File: src/rtl/pop_timing_pkg.sv
// Shared timing definitions for the pulse-train timer: the FSM state
// encoding and the default field width.
package pop_timing_pkg;

    localparam int unsigned PT_WIDTH_DEFAULT = 16;

    typedef enum logic [1:0] {
        PT_IDLE  = 2'd0,
        PT_DELAY = 2'd1,
        PT_HIGH  = 2'd2,
        PT_LOW   = 2'd3
    } pt_state_t;

endpackage

File: src/rtl/dn_counter.sv
// Loadable down-counter with a zero flag; times every phase of the train.
module dn_counter #(
    parameter int unsigned WIDTH = 16
) (
    input  logic             clk,
    input  logic             reset,
    input  logic             load,
    input  logic             enable,
    input  logic [WIDTH-1:0] load_value,
    output logic [WIDTH-1:0] count,
    output logic             zero
);

    localparam logic [WIDTH-1:0] ONE = WIDTH'(1);

    // Load wins over decrement; the count never wraps below zero.
    always_ff @(posedge clk) begin
        if (!reset) begin
            count <= '0;
        end else if (load) begin
            count <= load_value;
        end else if (enable && (count != '0)) begin
            count <= count - ONE;
        end
    end

    assign zero = (count == '0);

endmodule

File: src/rtl/pulse_timer.sv
// Programmable pulse-train generator: optional start delay, then n_pulses
// pulses of t_high cycles separated by t_low cycles. Fields are latched on
// start acceptance. Optional feature macro: PULSE_TIMER_ABORT_EN adds the
// abort input, which stops a running train early.
module pulse_timer
    import pop_timing_pkg::*;
#(
    parameter int unsigned WIDTH = PT_WIDTH_DEFAULT
) (
    input  logic             clk,
    input  logic             reset,
    input  logic             start,
`ifdef PULSE_TIMER_ABORT_EN
    input  logic             abort,
`endif
    input  logic [WIDTH-1:0] delay,
    input  logic [WIDTH-1:0] t_high,
    input  logic [WIDTH-1:0] t_low,
    input  logic [WIDTH-1:0] n_pulses,
    output logic             pulse_out,
    output logic             busy,
    output logic             done,
    output logic [WIDTH-1:0] pulse_idx
);

    localparam logic [WIDTH-1:0] ONE = WIDTH'(1);

    pt_state_t        state;
    logic [WIDTH-1:0] delay_sh;
    logic [WIDTH-1:0] t_high_sh;
    logic [WIDTH-1:0] t_low_sh;
    logic [WIDTH-1:0] n_sh;

    logic             cnt_load;
    logic             cnt_en;
    logic [WIDTH-1:0] cnt_value;
    logic [WIDTH-1:0] cnt;
    logic             cnt_zero;

    logic [WIDTH-1:0] idx_next;
    logic             last_pulse;

    // Counter preload for a phase of length max(len,1): the phase ends when
    // the count reaches zero, so a zero length still gives one cycle.
    function automatic logic [WIDTH-1:0] last_of(input logic [WIDTH-1:0] len);
        return (len == '0) ? '0 : len - ONE;
    endfunction

    assign idx_next   = pulse_idx + ONE;
    assign last_pulse = (idx_next == n_sh);

    dn_counter #(.WIDTH(WIDTH)) u_phase_cnt (
        .clk        (clk),
        .reset      (reset),
        .load       (cnt_load),
        .enable     (cnt_en),
        .load_value (cnt_value),
        .count      (cnt),
        .zero       (cnt_zero)
    );

    // Phase counter control: preload on entry to each phase, count down otherwise.
    always_comb begin
        cnt_load  = 1'b0;
        cnt_en    = 1'b0;
        cnt_value = '0;
        unique case (state)
            PT_IDLE: begin
                // Shadow registers are not yet loaded here, so use the inputs.
                if (start && (n_pulses != '0)) begin
                    cnt_load  = 1'b1;
                    cnt_value = (delay != '0) ? delay - ONE : last_of(t_high);
                end
            end
            PT_DELAY, PT_LOW: begin
                if (cnt_zero) begin
                    cnt_load  = 1'b1;
                    cnt_value = last_of(t_high_sh);
                end else begin
                    cnt_en = 1'b1;
                end
            end
            PT_HIGH: begin
                if (cnt_zero) begin
                    cnt_load  = !last_pulse;
                    cnt_value = last_of(t_low_sh);
                end else begin
                    cnt_en = 1'b1;
                end
            end
            default: ;
        endcase
    end

    // Train sequencing with registered outputs.
    always_ff @(posedge clk) begin
        if (!reset) begin
            state     <= PT_IDLE;
            pulse_out <= 1'b0;
            busy      <= 1'b0;
            done      <= 1'b0;
            pulse_idx <= '0;
            delay_sh  <= '0;
            t_high_sh <= '0;
            t_low_sh  <= '0;
            n_sh      <= '0;
        end
`ifdef PULSE_TIMER_ABORT_EN
        else if (abort && (state != PT_IDLE)) begin
            state     <= PT_IDLE;
            pulse_out <= 1'b0;
            busy      <= 1'b0;
            done      <= 1'b1;
        end
`endif
        else begin
            done <= 1'b0;
            unique case (state)
                PT_IDLE: begin
                    if (start) begin
                        delay_sh  <= delay;
                        t_high_sh <= t_high;
                        t_low_sh  <= t_low;
                        n_sh      <= n_pulses;
                        pulse_idx <= '0;
                        if (n_pulses == '0) begin
                            done <= 1'b1;
                        end else if (delay != '0) begin
                            state <= PT_DELAY;
                            busy  <= 1'b1;
                        end else begin
                            state     <= PT_HIGH;
                            busy      <= 1'b1;
                            pulse_out <= 1'b1;
                        end
                    end
                end
                PT_DELAY, PT_LOW: begin
                    if (cnt_zero) begin
                        state     <= PT_HIGH;
                        pulse_out <= 1'b1;
                    end
                end
                PT_HIGH: begin
                    if (cnt_zero) begin
                        pulse_idx <= idx_next;
                        pulse_out <= 1'b0;
                        if (last_pulse) begin
                            state <= PT_IDLE;
                            busy  <= 1'b0;
                            done  <= 1'b1;
                        end else begin
                            state <= PT_LOW;
                        end
                    end
                end
                default: begin
                    state     <= PT_IDLE;
                    pulse_out <= 1'b0;
                    busy      <= 1'b0;
                end
            endcase
        end
    end

endmodule

File: config.mk
export PLATFORM = ihp-sg13g2
export DESIGN_NAME = pulse_timer
export DESIGN_NICKNAME = d
export VERILOG_FILES = /design/src/rtl/pop_timing_pkg.sv /design/src/rtl/dn_counter.sv /design/src/rtl/pulse_timer.sv
export SDC_FILE = /design/constraint.sdc
export NUM_CORES = 1
export LEC_CHECK = 0
export ABC_AREA = 1
export BUFFER_PORTS_ARGS = -buffer_cell sg13g2_buf_4
export CAP_MARGIN = 10
export CORE_MARGIN = 20
export CORE_UTILIZATION = 53
export DETAILED_ROUTE_END_ITERATION = 7
export PLACE_DENSITY_LB_ADDON = 0.25
export SETUP_SLACK_MARGIN = 0.05
export SYNTH_ARGS = -nofsm -noshare
export SYNTH_HDL_FRONTEND = slang
export SYNTH_SLANG_ARGS = --single-unit
export TNS_END_PERCENT = 100
File: constraint.sdc
create_clock -name clk -period 2.7 [get_ports clk]
set_clock_uncertainty 0.2 [all_clocks]
set_input_delay 0.54 -clock clk [delete_from_list [all_inputs] [get_ports clk]]
set_output_delay 0.54 -clock clk [all_outputs]
set_load 0.01 [all_outputs]
==> results.yml, run 1 <==
status:
  status: "complete, but fails checks"
  violations: "max-fanout violations"
synthesis:
  netlist-cell-type-count: 32
  syn_area_per_cell_um2: 12.51
  ys_ff_latch: 85
  ys_warn_count: 1
  synth_cells: 856
  synth_ff_type: "dfrbpq_1"
  syn_area_um2: 10700
  synth_seq_area_share_pct: 38.90
worst_setup_path:
  crit_path_start_kind: "input pin"
  crit_arrival_ns: 2.57
  crit_fanout: 8
  required_ns: 2.68
  end_kind: "flop"
  crit_type: "input pin to flop"
layout:
  n_fill_cell: 886
  nets: 1207
  syn2layout_area_growth_pct: 34.75
  register_area_um2: 4166
  antenna_cells: 0
  multiInputGateArea_um2: 5753
  utilization_pct: 74.86
  fin_cells: 1149
  drive_above_1_share_pct: 18.62
global_routing:
  grt_pass1_wl_um: 37300
  grt_start_max_net_pins: 17
  grt_util_all_layers_pct: 9.640
  globalRouteOverflowTotal: 0
  grt_pass1_vias: 6224
  grt_antenna_before_repair: 0
timing:
  finalSetupViolations: 0
  tns_ns: 0
  fin_crit_sh_pct: 95.97
  finalHoldViolCount: 0
  relSlewSlack_pct: 89.38
  period_needed_ns: 2.591
  tightest_slew_ns: 0.2662
  max_freq_ghz: 0.3859
  drv_fanout: 1
  slew_viol_final: 0
  finalHoldWorstSlack_ns: 0.09496
  rsz0062_at_grt: "true"
routing:
  drtIter0Drc: 315
  wl_per_cell_um: 21.13
  antenna_left: 0
  vias: 6218
  drt_wl_total_um: 24280
  drc: 0
  via_per_inst: 5.412
  dr.pass1.iters: 4
clock_network:
  clock_sinks: 85
  cts_buffers: 17
  htreeDepth: 4
  ctsLongestPathBuffers: 2
  ctsHoldBuffers: 0
  clk_pin_slew_ns: 0.03
  cts-root-buf: "buf_8"
  cts_tree: "done"
  clkLatencyLatePin_ns: 0.30
pwr:
  p_per_area_nw_per_um2: 405.7
  p_total_mw: 5.852
  peakVddDrop_mv: 7.741
  p_leak_nw: 404.3
hold_path:
  hold_path.class: "flop to flop"
floorplanning:
  die_w_um: 182.1
  initial_core_util_pct: 55.56
  die_h_um: 182.1
  rows: 36
  coreArea_um2: 19270
  boundaryPins: 86
  nWellTaps: 0
  die_area_um2: 33170
placed_design:
  dp_cells: 1088
  io_buffers: 85
  dp_hpwl_um: 18580
  place_congestion: 0.5279
job:
  cap_viol_max_count: 0
cells by family after synthesis:
kind of cell | Yosys count | synth area share (%)
AND/OR/NAND/NOR | 338 | 26.20
AO/OA/AOI/OAI | 253 | 21.86
buffers and inverters | 153 | 9.441
flip-flops | 85 | 38.90
XOR/XNOR | 26 | 3.525
other | 1 | 0.06780
where the power goes:
group          total [mW]  internal (mW)  switching [mW]
Combinational        2.22          0.938            1.28
Clock                1.32          0.898           0.423
Sequential           2.31           2.17           0.137
critical path: stages:
cell and delay [ns]:
buf_4 0.06, nor2_2 0.07, nand2_2 0.07, nor2_2 0.07, nand2b_1 0.10, nor2_2 0.09, nand2_2 0.07, nor2_1 0.09
nand2b_1 0.11, nor2_2 0.10, nand2b_2 0.09, nor2_1 0.11, nand2b_1 0.13, nor2_2 0.11, nand2b_2 0.08, nor2_2 0.09
nand2_2 0.08, buf_2 0.13, a21oi_1 0.10, o21ai_1 0.09, a21oi_1 0.09, nor2_1 0.04, nor2b_1 0.05
per-layer routing:
| metal | track usage, % | wire length (um) |
|---|---|---|
| Metal5 | 0 | 3 |
| Metal3 | 15.70 | 10630 |
| Metal2 | 23.35 | 12490 |
| Metal4 | 0.4041 | 1156 |
path summary, 6_finish.rpt:
check,start,endpoint,slack [ns],cells past startpoint
worst min register to register,t_low_sh[1],t_low_sh[1],0.09,2
worst max-delay path,delay[0],u_phase_cnt.count[13],0.11,23
worst min-delay path,t_low_sh[1],t_low_sh[1],0.09,2
worst max register to register,pulse_idx[3],u_phase_cnt.count[13],0.12,26
metrics by stage:
stage	setup slack, ns	cell area, um^2
after global placement	0.01317	13030
after detailed placement	-0.1737	13030
after floorplan	0.06698	11340
final	0.1088	14420
after global routing	-0.1263	14420
after CTS	0.03351	14060
flip-flops by register name (all words and copies together), names as in the netlist:
name and count:
u_phase_cnt.count 16, t_high_sh 16, pulse_out 1, n_sh 16
done 1, t_low_sh 16, state 2, pulse_idx 16
busy 1
synth_stat cells (6+ instances only):
cell type | instances | area (um^2)
o21ai_1 | 129 | 1170
a21oi_1 | 111 | 1007
nand2_1 | 110 | 798.3
inv_1 | 109 | 593.3
nor2_1 | 98 | 711.2
dfrbpq_1 | 85 | 4164
nand3_1 | 32 | 290.3
buf_1 | 27 | 196.0
nor2b_1 | 22 | 199.6
xnor2_1 | 18 | 261.3
and2_1 | 17 | 154.2
nand4_1 | 17 | 185.1
nand2b_1 | 11 | 99.79
a21o_1 | 8 | 101.6
xor2_1 | 8 | 116.1
buf_2 | 7 | 63.50
nand2_2 | 6 | 65.32
nor3_1 | 6 | 54.43
cell usage in the layout (no fill, tap or decap), types with 10 or more instances in the layout:
| master | netlist | routed |
|---|---|---|
| o21ai_1 | 129 | 129 |
| inv_1 | 109 | 120 |
| buf_1 | 27 | 106 |
| a21oi_1 | 111 | 103 |
| buf_4 | 4 | 90 |
| nand2_1 | 110 | 88 |
| tiehi | 1 | 85 |
| dfrbpq_1 | 85 | 84 |
| nor2_1 | 98 | 75 |
| nand3_1 | 32 | 32 |
| nor2_2 | 5 | 28 |
| nand2_2 | 6 | 28 |
| nor2b_1 | 22 | 21 |
| xnor2_1 | 18 | 18 |
| nand4_1 | 17 | 17 |
| and2_1 | 17 | 17 |
| buf_16 | 0 | 16 |
| buf_2 | 7 | 16 |
| buf_8 | 3 | 11 |
| nand2b_1 | 11 | 10 |
cell type report:
type,count,area share (%)
multi-input cells,617,39.89
repair buffers,222,17.03
inverters,112,4.314
tie cells,85,4.277
flip-flops and latches,85,28.88
clock inverters,11,0.4151
clock buffers,17,5.195
timing repair:
item	CTS	global route
pin swaps	10	34
resized for setup	8	69
hold endpoints to repair	0	0
endpoints found under the setup margin	32	37
setup buffers	27	18
Note: power is estimated with default switching activity, not from simulation.
==> run 2: changes to the inputs <==
--- a/config.mk
+++ b/config.mk
@@ -11,7 +11,7 @@
 export CORE_MARGIN = 20
 export CORE_UTILIZATION = 53
 export DETAILED_ROUTE_END_ITERATION = 7
-export PLACE_DENSITY_LB_ADDON = 0.25
+export PLACE_DENSITY = 0.75
 export SETUP_SLACK_MARGIN = 0.05
 export SYNTH_ARGS = -nofsm -noshare
 export SYNTH_HDL_FRONTEND = slang
==> constraint.sdc (replaced) <==
create_clock -name clk -period 2.7 [get_ports clk]
set_clock_uncertainty 0.2 [all_clocks]
set_input_delay 0.54 -clock clk [delete_from_list [all_inputs] [get_ports clk]]
set_output_delay 0.54 -clock clk [all_outputs]
set_load 0.02 [all_outputs]
==> results.yml, run 2 (same netlist as run 1, synthesis figures left out) <==
timing:
  rsz0062_at_grt: "true"
  slew_viol_final: 0
  tightest_slew_ns: 0.2543
  fin_crit_sh_pct: 98.89
  period_needed_ns: 2.670
  finalHoldViolCount: 0
  drv_fanout: 1
  finalSetupViolations: 0
  relSlewSlack_pct: 89.86
  tns_ns: 0
  finalHoldWorstSlack_ns: 0.09688
  max_freq_ghz: 0.3745
worst_setup_path:
  worstPathCellList: "nand3_1, nor3_2, nand4_1, buf_2, nor3_2, nand3_1, nor3_2, xnor2_1, xnor2_1, nand3_1, nand2_2, nand2_2, nand2_2, nand2_2, nor2b_2, buf_8, a21oi_1, nor2_1, nor2b_1"
  required_ns: 2.69
  crit_type: "flop to flop"
  critical_path.top_delay_family: "simple AND/OR/NAND/NOR gates"
  end_kind: "flop"
  path_buf_inv: 2
  crit_arrival_ns: 2.66
  crit_fanout: 6
  crit_slowest_cell: "nor3_2"
  critPathMaxStageDelay_ns: 0.20
  path_common_cell: "nand2_2"
  ff2ff_setup_slack_ns: 0.03
  crit_path_start_kind: "flop"
pwr:
  power_frac_comb_pct: 38.0
  sw_frac_of_total_pct: 31.65
  power.internal_mw: 3.997
  p_total_mw: 5.848
  peakVddDrop_mv: 11.87
  switchingPower_mw: 1.851
  power.share.clock_pct: 22.5
  seqPwrFrac_pct: 39.5
  p_leak_nw: 406.4
  p_per_area_nw_per_um2: 411.7
placed_design:
  dp_hpwl_um: 18500
  dp_cells: 1079
  io_buffers: 85
  place_congestion: 0.5265
clock_network:
  ctsHoldBuffers: 0
  clock_sinks: 85
  htreeDepth: 4
  clkLatencyLatePin_ns: 0.30
  cts_tree: "done"
  ctsLongestPathBuffers: 2
  clk_pin_slew_ns: 0.03
  cts-root-buf: "buf_8"
  cts_buffers: 17
floorplanning:
  nWellTaps: 0
  die_w_um: 182.1
  initial_core_util_pct: 55.56
  boundaryPins: 86
  rows: 36
  die_area_um2: 33170
  die_h_um: 182.1
  coreArea_um2: 19270
layout:
  final_cell_mix: "129 x o21ai_1, 120 x inv_1, 102 x a21oi_1, 100 x nand2_1, 93 x buf_1"
  utilization_pct: 73.71
  antenna_cells: 0
  fin_cells: 1131
  final_common_cell: "o21ai_1"
  nets: 1189
  drive_above_1_share_pct: 16.98
  syn2layout_area_growth_pct: 32.68
global_routing:
  grt_pass1_vias: 5970
  globalRouteOverflowTotal: 0
  grt_pass1_wl_um: 35830
  grt_util_all_layers_pct: 9.325
  grt_start_max_net_pins: 17
  grt_antenna_before_repair: 0
routing:
  drt_wl_total_um: 23440
  drc: 0
  wl_per_cell_um: 20.72
  antenna_left: 0
  drtIter0Drc: 326
  via_per_inst: 5.408
  dr.pass1.iters: 5
  vias: 6116
status:
  status: "complete, but fails checks"
  violations: "max-fanout violations"
job:
  cap_viol_max_count: 0
hold_path:
  hold_path.class: "flop to flop"
## run 2: final cells by class
| type | instances | area (um^2) |
|---|---|---|
| clock buffer | 17 | 749.3 |
| clock inverter | 11 | 59.88 |
| sequential | 85 | 4164 |
| tie | 85 | 616.9 |
| fill | 938 | 5066 |
| timing repair buffer | 204 | 2292 |
| multi-input combinational | 617 | 5695 |
| inverter | 112 | 626.0 |
## run 2: worst paths after layout
kind | startpoint | endpoint | depth (start not counted)
hold / removal | n_sh[10] | n_sh[10] | 2
setup / recovery | pulse_idx[2] | u_phase_cnt.count[14] | 19
setup reg to reg | pulse_idx[2] | u_phase_cnt.count[14] | 19
hold reg to reg | n_sh[10] | n_sh[10] | 2
## run 2: repair_timing
| action | 4_1_cts | 5_1_grt |
|---|---|---|
| pin swaps | 10 | 24 |
| gates resized for setup | 6 | 48 |
| setup endpoints to repair | 27 | 36 |
| setup buffers | 6 | 43 |
## run 2: power groups by stage
stage / Clock (mW) / Combinational (mW) / Sequential, mW
floorplan: 0 / 1.34 / 2.33
global placement: 0 / 1.94 / 2.31
detailed placement: 0 / 1.98 / 2.32
CTS: 1.34 / 2.01 / 2.30
global route: 1.38 / 2.45 / 2.34
finish: 1.32 / 2.22 / 2.31
## run 2: metal layers
metal	vias to the layer above	track usage, %	wire (um)
Metal5	-	0	7
Metal1	3325	-	-
Metal4	4	0.01347	894
Metal2	2630	22.40	11960
Metal3	157	15.62	10580
## run 2: per-stage QoR
| stage | setup WS (ns) | area [um^2] |
|---|---|---|
| floorplan | 0.06698 | 11340 |
| global placement | -0.01358 | 12970 |
| detailed placement | -0.2000 | 12970 |
| CTS | 0.05095 | 13840 |
| global route | -0.1985 | 14200 |
| finish | 0.03003 | 14200 |
## run 2: worst reg2reg max path, stage by stage, from the launching register on
cell,delay [ns]
dfrbpq_1,0.18
nand3_1,0.14
nor3_2,0.15
nand4_1,0.12
buf_2,0.12
nor3_2,0.10
nand3_1,0.16
nor3_2,0.20
xnor2_1,0.18
xnor2_1,0.12
nand3_1,0.17
nand2_2,0.07
nand2_2,0.07
nand2_2,0.06
nand2_2,0.12
nor2b_2,0.14
buf_8,0.12
a21oi_1,0.04
nor2_1,0.07
nor2b_1,0.04
==> run 3: changes to the inputs <==
--- a/config.mk
+++ b/config.mk
@@ -6,12 +6,12 @@
 export NUM_CORES = 1
 export LEC_CHECK = 0
 export ABC_AREA = 1
-export BUFFER_PORTS_ARGS = -buffer_cell sg13g2_buf_4
 export CAP_MARGIN = 10
 export CORE_MARGIN = 20
-export CORE_UTILIZATION = 53
+export CORE_UTILIZATION = 58
 export DETAILED_ROUTE_END_ITERATION = 7
-export PLACE_DENSITY = 0.75
+export DONT_BUFFER_PORTS = 1
+export PLACE_DENSITY = 0.76
 export SETUP_SLACK_MARGIN = 0.05
 export SYNTH_ARGS = -nofsm -noshare
 export SYNTH_HDL_FRONTEND = slang
==> results.yml, run 3 (same netlist as run 1, synthesis figures left out) <==
routing:
  metal3_length_um: 10430
  drtIter0Drc: 420
  drc: 0
  wl_per_cell_um: 22.89
  metal4WireLength_um: 1525
  antenna_left: 0
  dr.pass1.iters: 4
  drt_wl_total_um: 24060
  vias: 6191
  via_per_inst: 5.891
  wirelength_metal2_um: 12100
clock_network:
  cts-root-buf: "buf_4"
  clk_pin_slew_ns: 0.04
  cts_buffers: 17
  clkLatencyLatePin_ns: 0.34
  clock_sinks: 85
  ctsHoldBuffers: 0
  cts_tree: "done"
  ctsLongestPathBuffers: 2
  htreeDepth: 4
hold_path:
  holdPathStages: 2
  hold_path.class: "input pin to flop"
global_routing:
  grt_antenna_before_repair: 0
  grt_util_all_layers_pct: 10.22
  globalRouteOverflowTotal: 0
  grt_pass1_wl_um: 36420
  grt_pass1_vias: 5744
  grt_start_max_net_pins: 71
worst_setup_path:
  crit_fanout: 4
  end_kind: "flop"
  required_ns: 2.73
  crit_arrival_ns: 2.63
  rr_worst_depth: 21
  crit_path_start_kind: "flop"
  crit_type: "flop to flop"
pwr:
  p_leak_nw: 385.3
  peakVddDrop_mv: 9.931
  p_per_area_nw_per_um2: 420.2
status:
  violations: "max-fanout violations"
  status: "complete, but fails checks"
timing:
  relSlewSlack_pct: 91.01
  fin_crit_sh_pct: 96.50
  finalHoldViolCount: 0
  setup_ws_ns: 0.09438
  max_freq_ghz: 0.3838
  slew_viol_final: 0
  period_needed_ns: 2.606
  tightest_slew_ns: 0.2255
  drv_fanout: 1
  rsz0062_at_grt: "true"
  finalSetupViolations: 0
placed_design:
  dp_slack_ns: -0.1281
  io_buffers: 0
  dpl-instance-area_um2: 11800
  place_congestion: 0.5861
  dp_hpwl_um: 18840
layout:
  utilization_pct: 71.54
  nets: 1109
  drive_above_1_share_pct: 12.84
  n_fill_cell: 884
  syn2layout_area_growth_pct: 19.68
  antenna_cells: 0
  fin_area_um2: 12810
  final_common_cell: "o21ai_1"
  final_cell_mix: "129 x o21ai_1, 120 x inv_1, 100 x a21oi_1, 91 x nand2_1, 90 x buf_1"
floorplanning:
  boundaryPins: 86
  die_area_um2: 30930
  initial_core_util_pct: 59.78
  coreArea_um2: 17910
  rows: 35
  die_w_um: 175.9
  die_h_um: 175.9
  nWellTaps: 0
job:
  cap_viol_max_count: 0
## run 3: changes by cell type in the layout (fill, tap and decap cells not counted), sizes merged
cell  change
buf      -80
## run 3: layer usage
| metal | up-vias | GRT usage (%) | part of all wire, % |
|---|---|---|---|
| Metal1 | 3161 | - | - |
| Metal2 | 2772 | 26.16 | 50 |
| Metal3 | 256 | 15.76 | 43 |
| Metal4 | 2 | 0.2054 | 6.3 |
| Metal5 | - | 0 | 0.017 |
## run 3: final timing paths
kind                                   start                     to  slack [ns]
worst max-delay path            pulse_idx[1]  u_phase_cnt.count[14]        0.09
worst min-delay path                   reset           t_low_sh[10]         0.1
worst max register to register  pulse_idx[1]  u_phase_cnt.count[14]        0.09
worst min register to register       n_sh[8]                n_sh[8]         0.1
## run 3: cell type report
type,count,area (um^2),area share (%)
Clock buffer,17,391.9,3.059
Timing Repair Buffer,124,1181,9.220
Clock inverter,11,59.88,0.4674
Tie cell,85,616.9,4.815
Inverter,112,626.0,4.886
Multi-Input combinational cell,617,5768,45.02
Sequential cell,85,4168,32.53
## run 3: power by group
part	switching [mW]	internal [mW]
combinational	1.29	0.925
sequential	0.172	2.17
clock	0.362	0.460
## run 3: repair_timing
item / 4_1_cts / 5_1_grt
endpoints found under the setup margin: 35 / 36
cloned: 0 / 0
hold endpoints to repair: 0 / 0
setup buffers: 7 / 19
resized for setup: 7 / 72
pin swaps: 6 / 31
## run 3: worst max-delay path, stage by stage (launching register included)
cell and delay, ns:
dfrbpq_1 0.19, nand3_1 0.13, nor3_2 0.13, nand4_1 0.18
nor3_2 0.16, buf_2 0.13, nand4_1 0.16, nand2_1 0.09
nand2_1 0.07, nand2_1 0.05, nand3_1 0.11, nor2b_2 0.07
nand3_1 0.13, nand2_2 0.06, nand2_2 0.06, nand2_2 0.06
nand2_2 0.07, nor2b_2 0.17, buf_2 0.14, a21oi_1 0.04
nor2_1 0.06, nor2b_1 0.03
## run 3: stage by stage
stage               setup TNS (ns)  hold WS (ns)  total power [mW]  cells
floorplan                        0       0.07361             3.671    940
global placement                 0       0.08585             4.151    997
detailed placement          -2.341       0.09070             4.224    997
CTS                              0        0.1015             5.084   1032
global route                -1.675       0.09874             5.690   1051
finish                           0       0.09605             5.384   1051
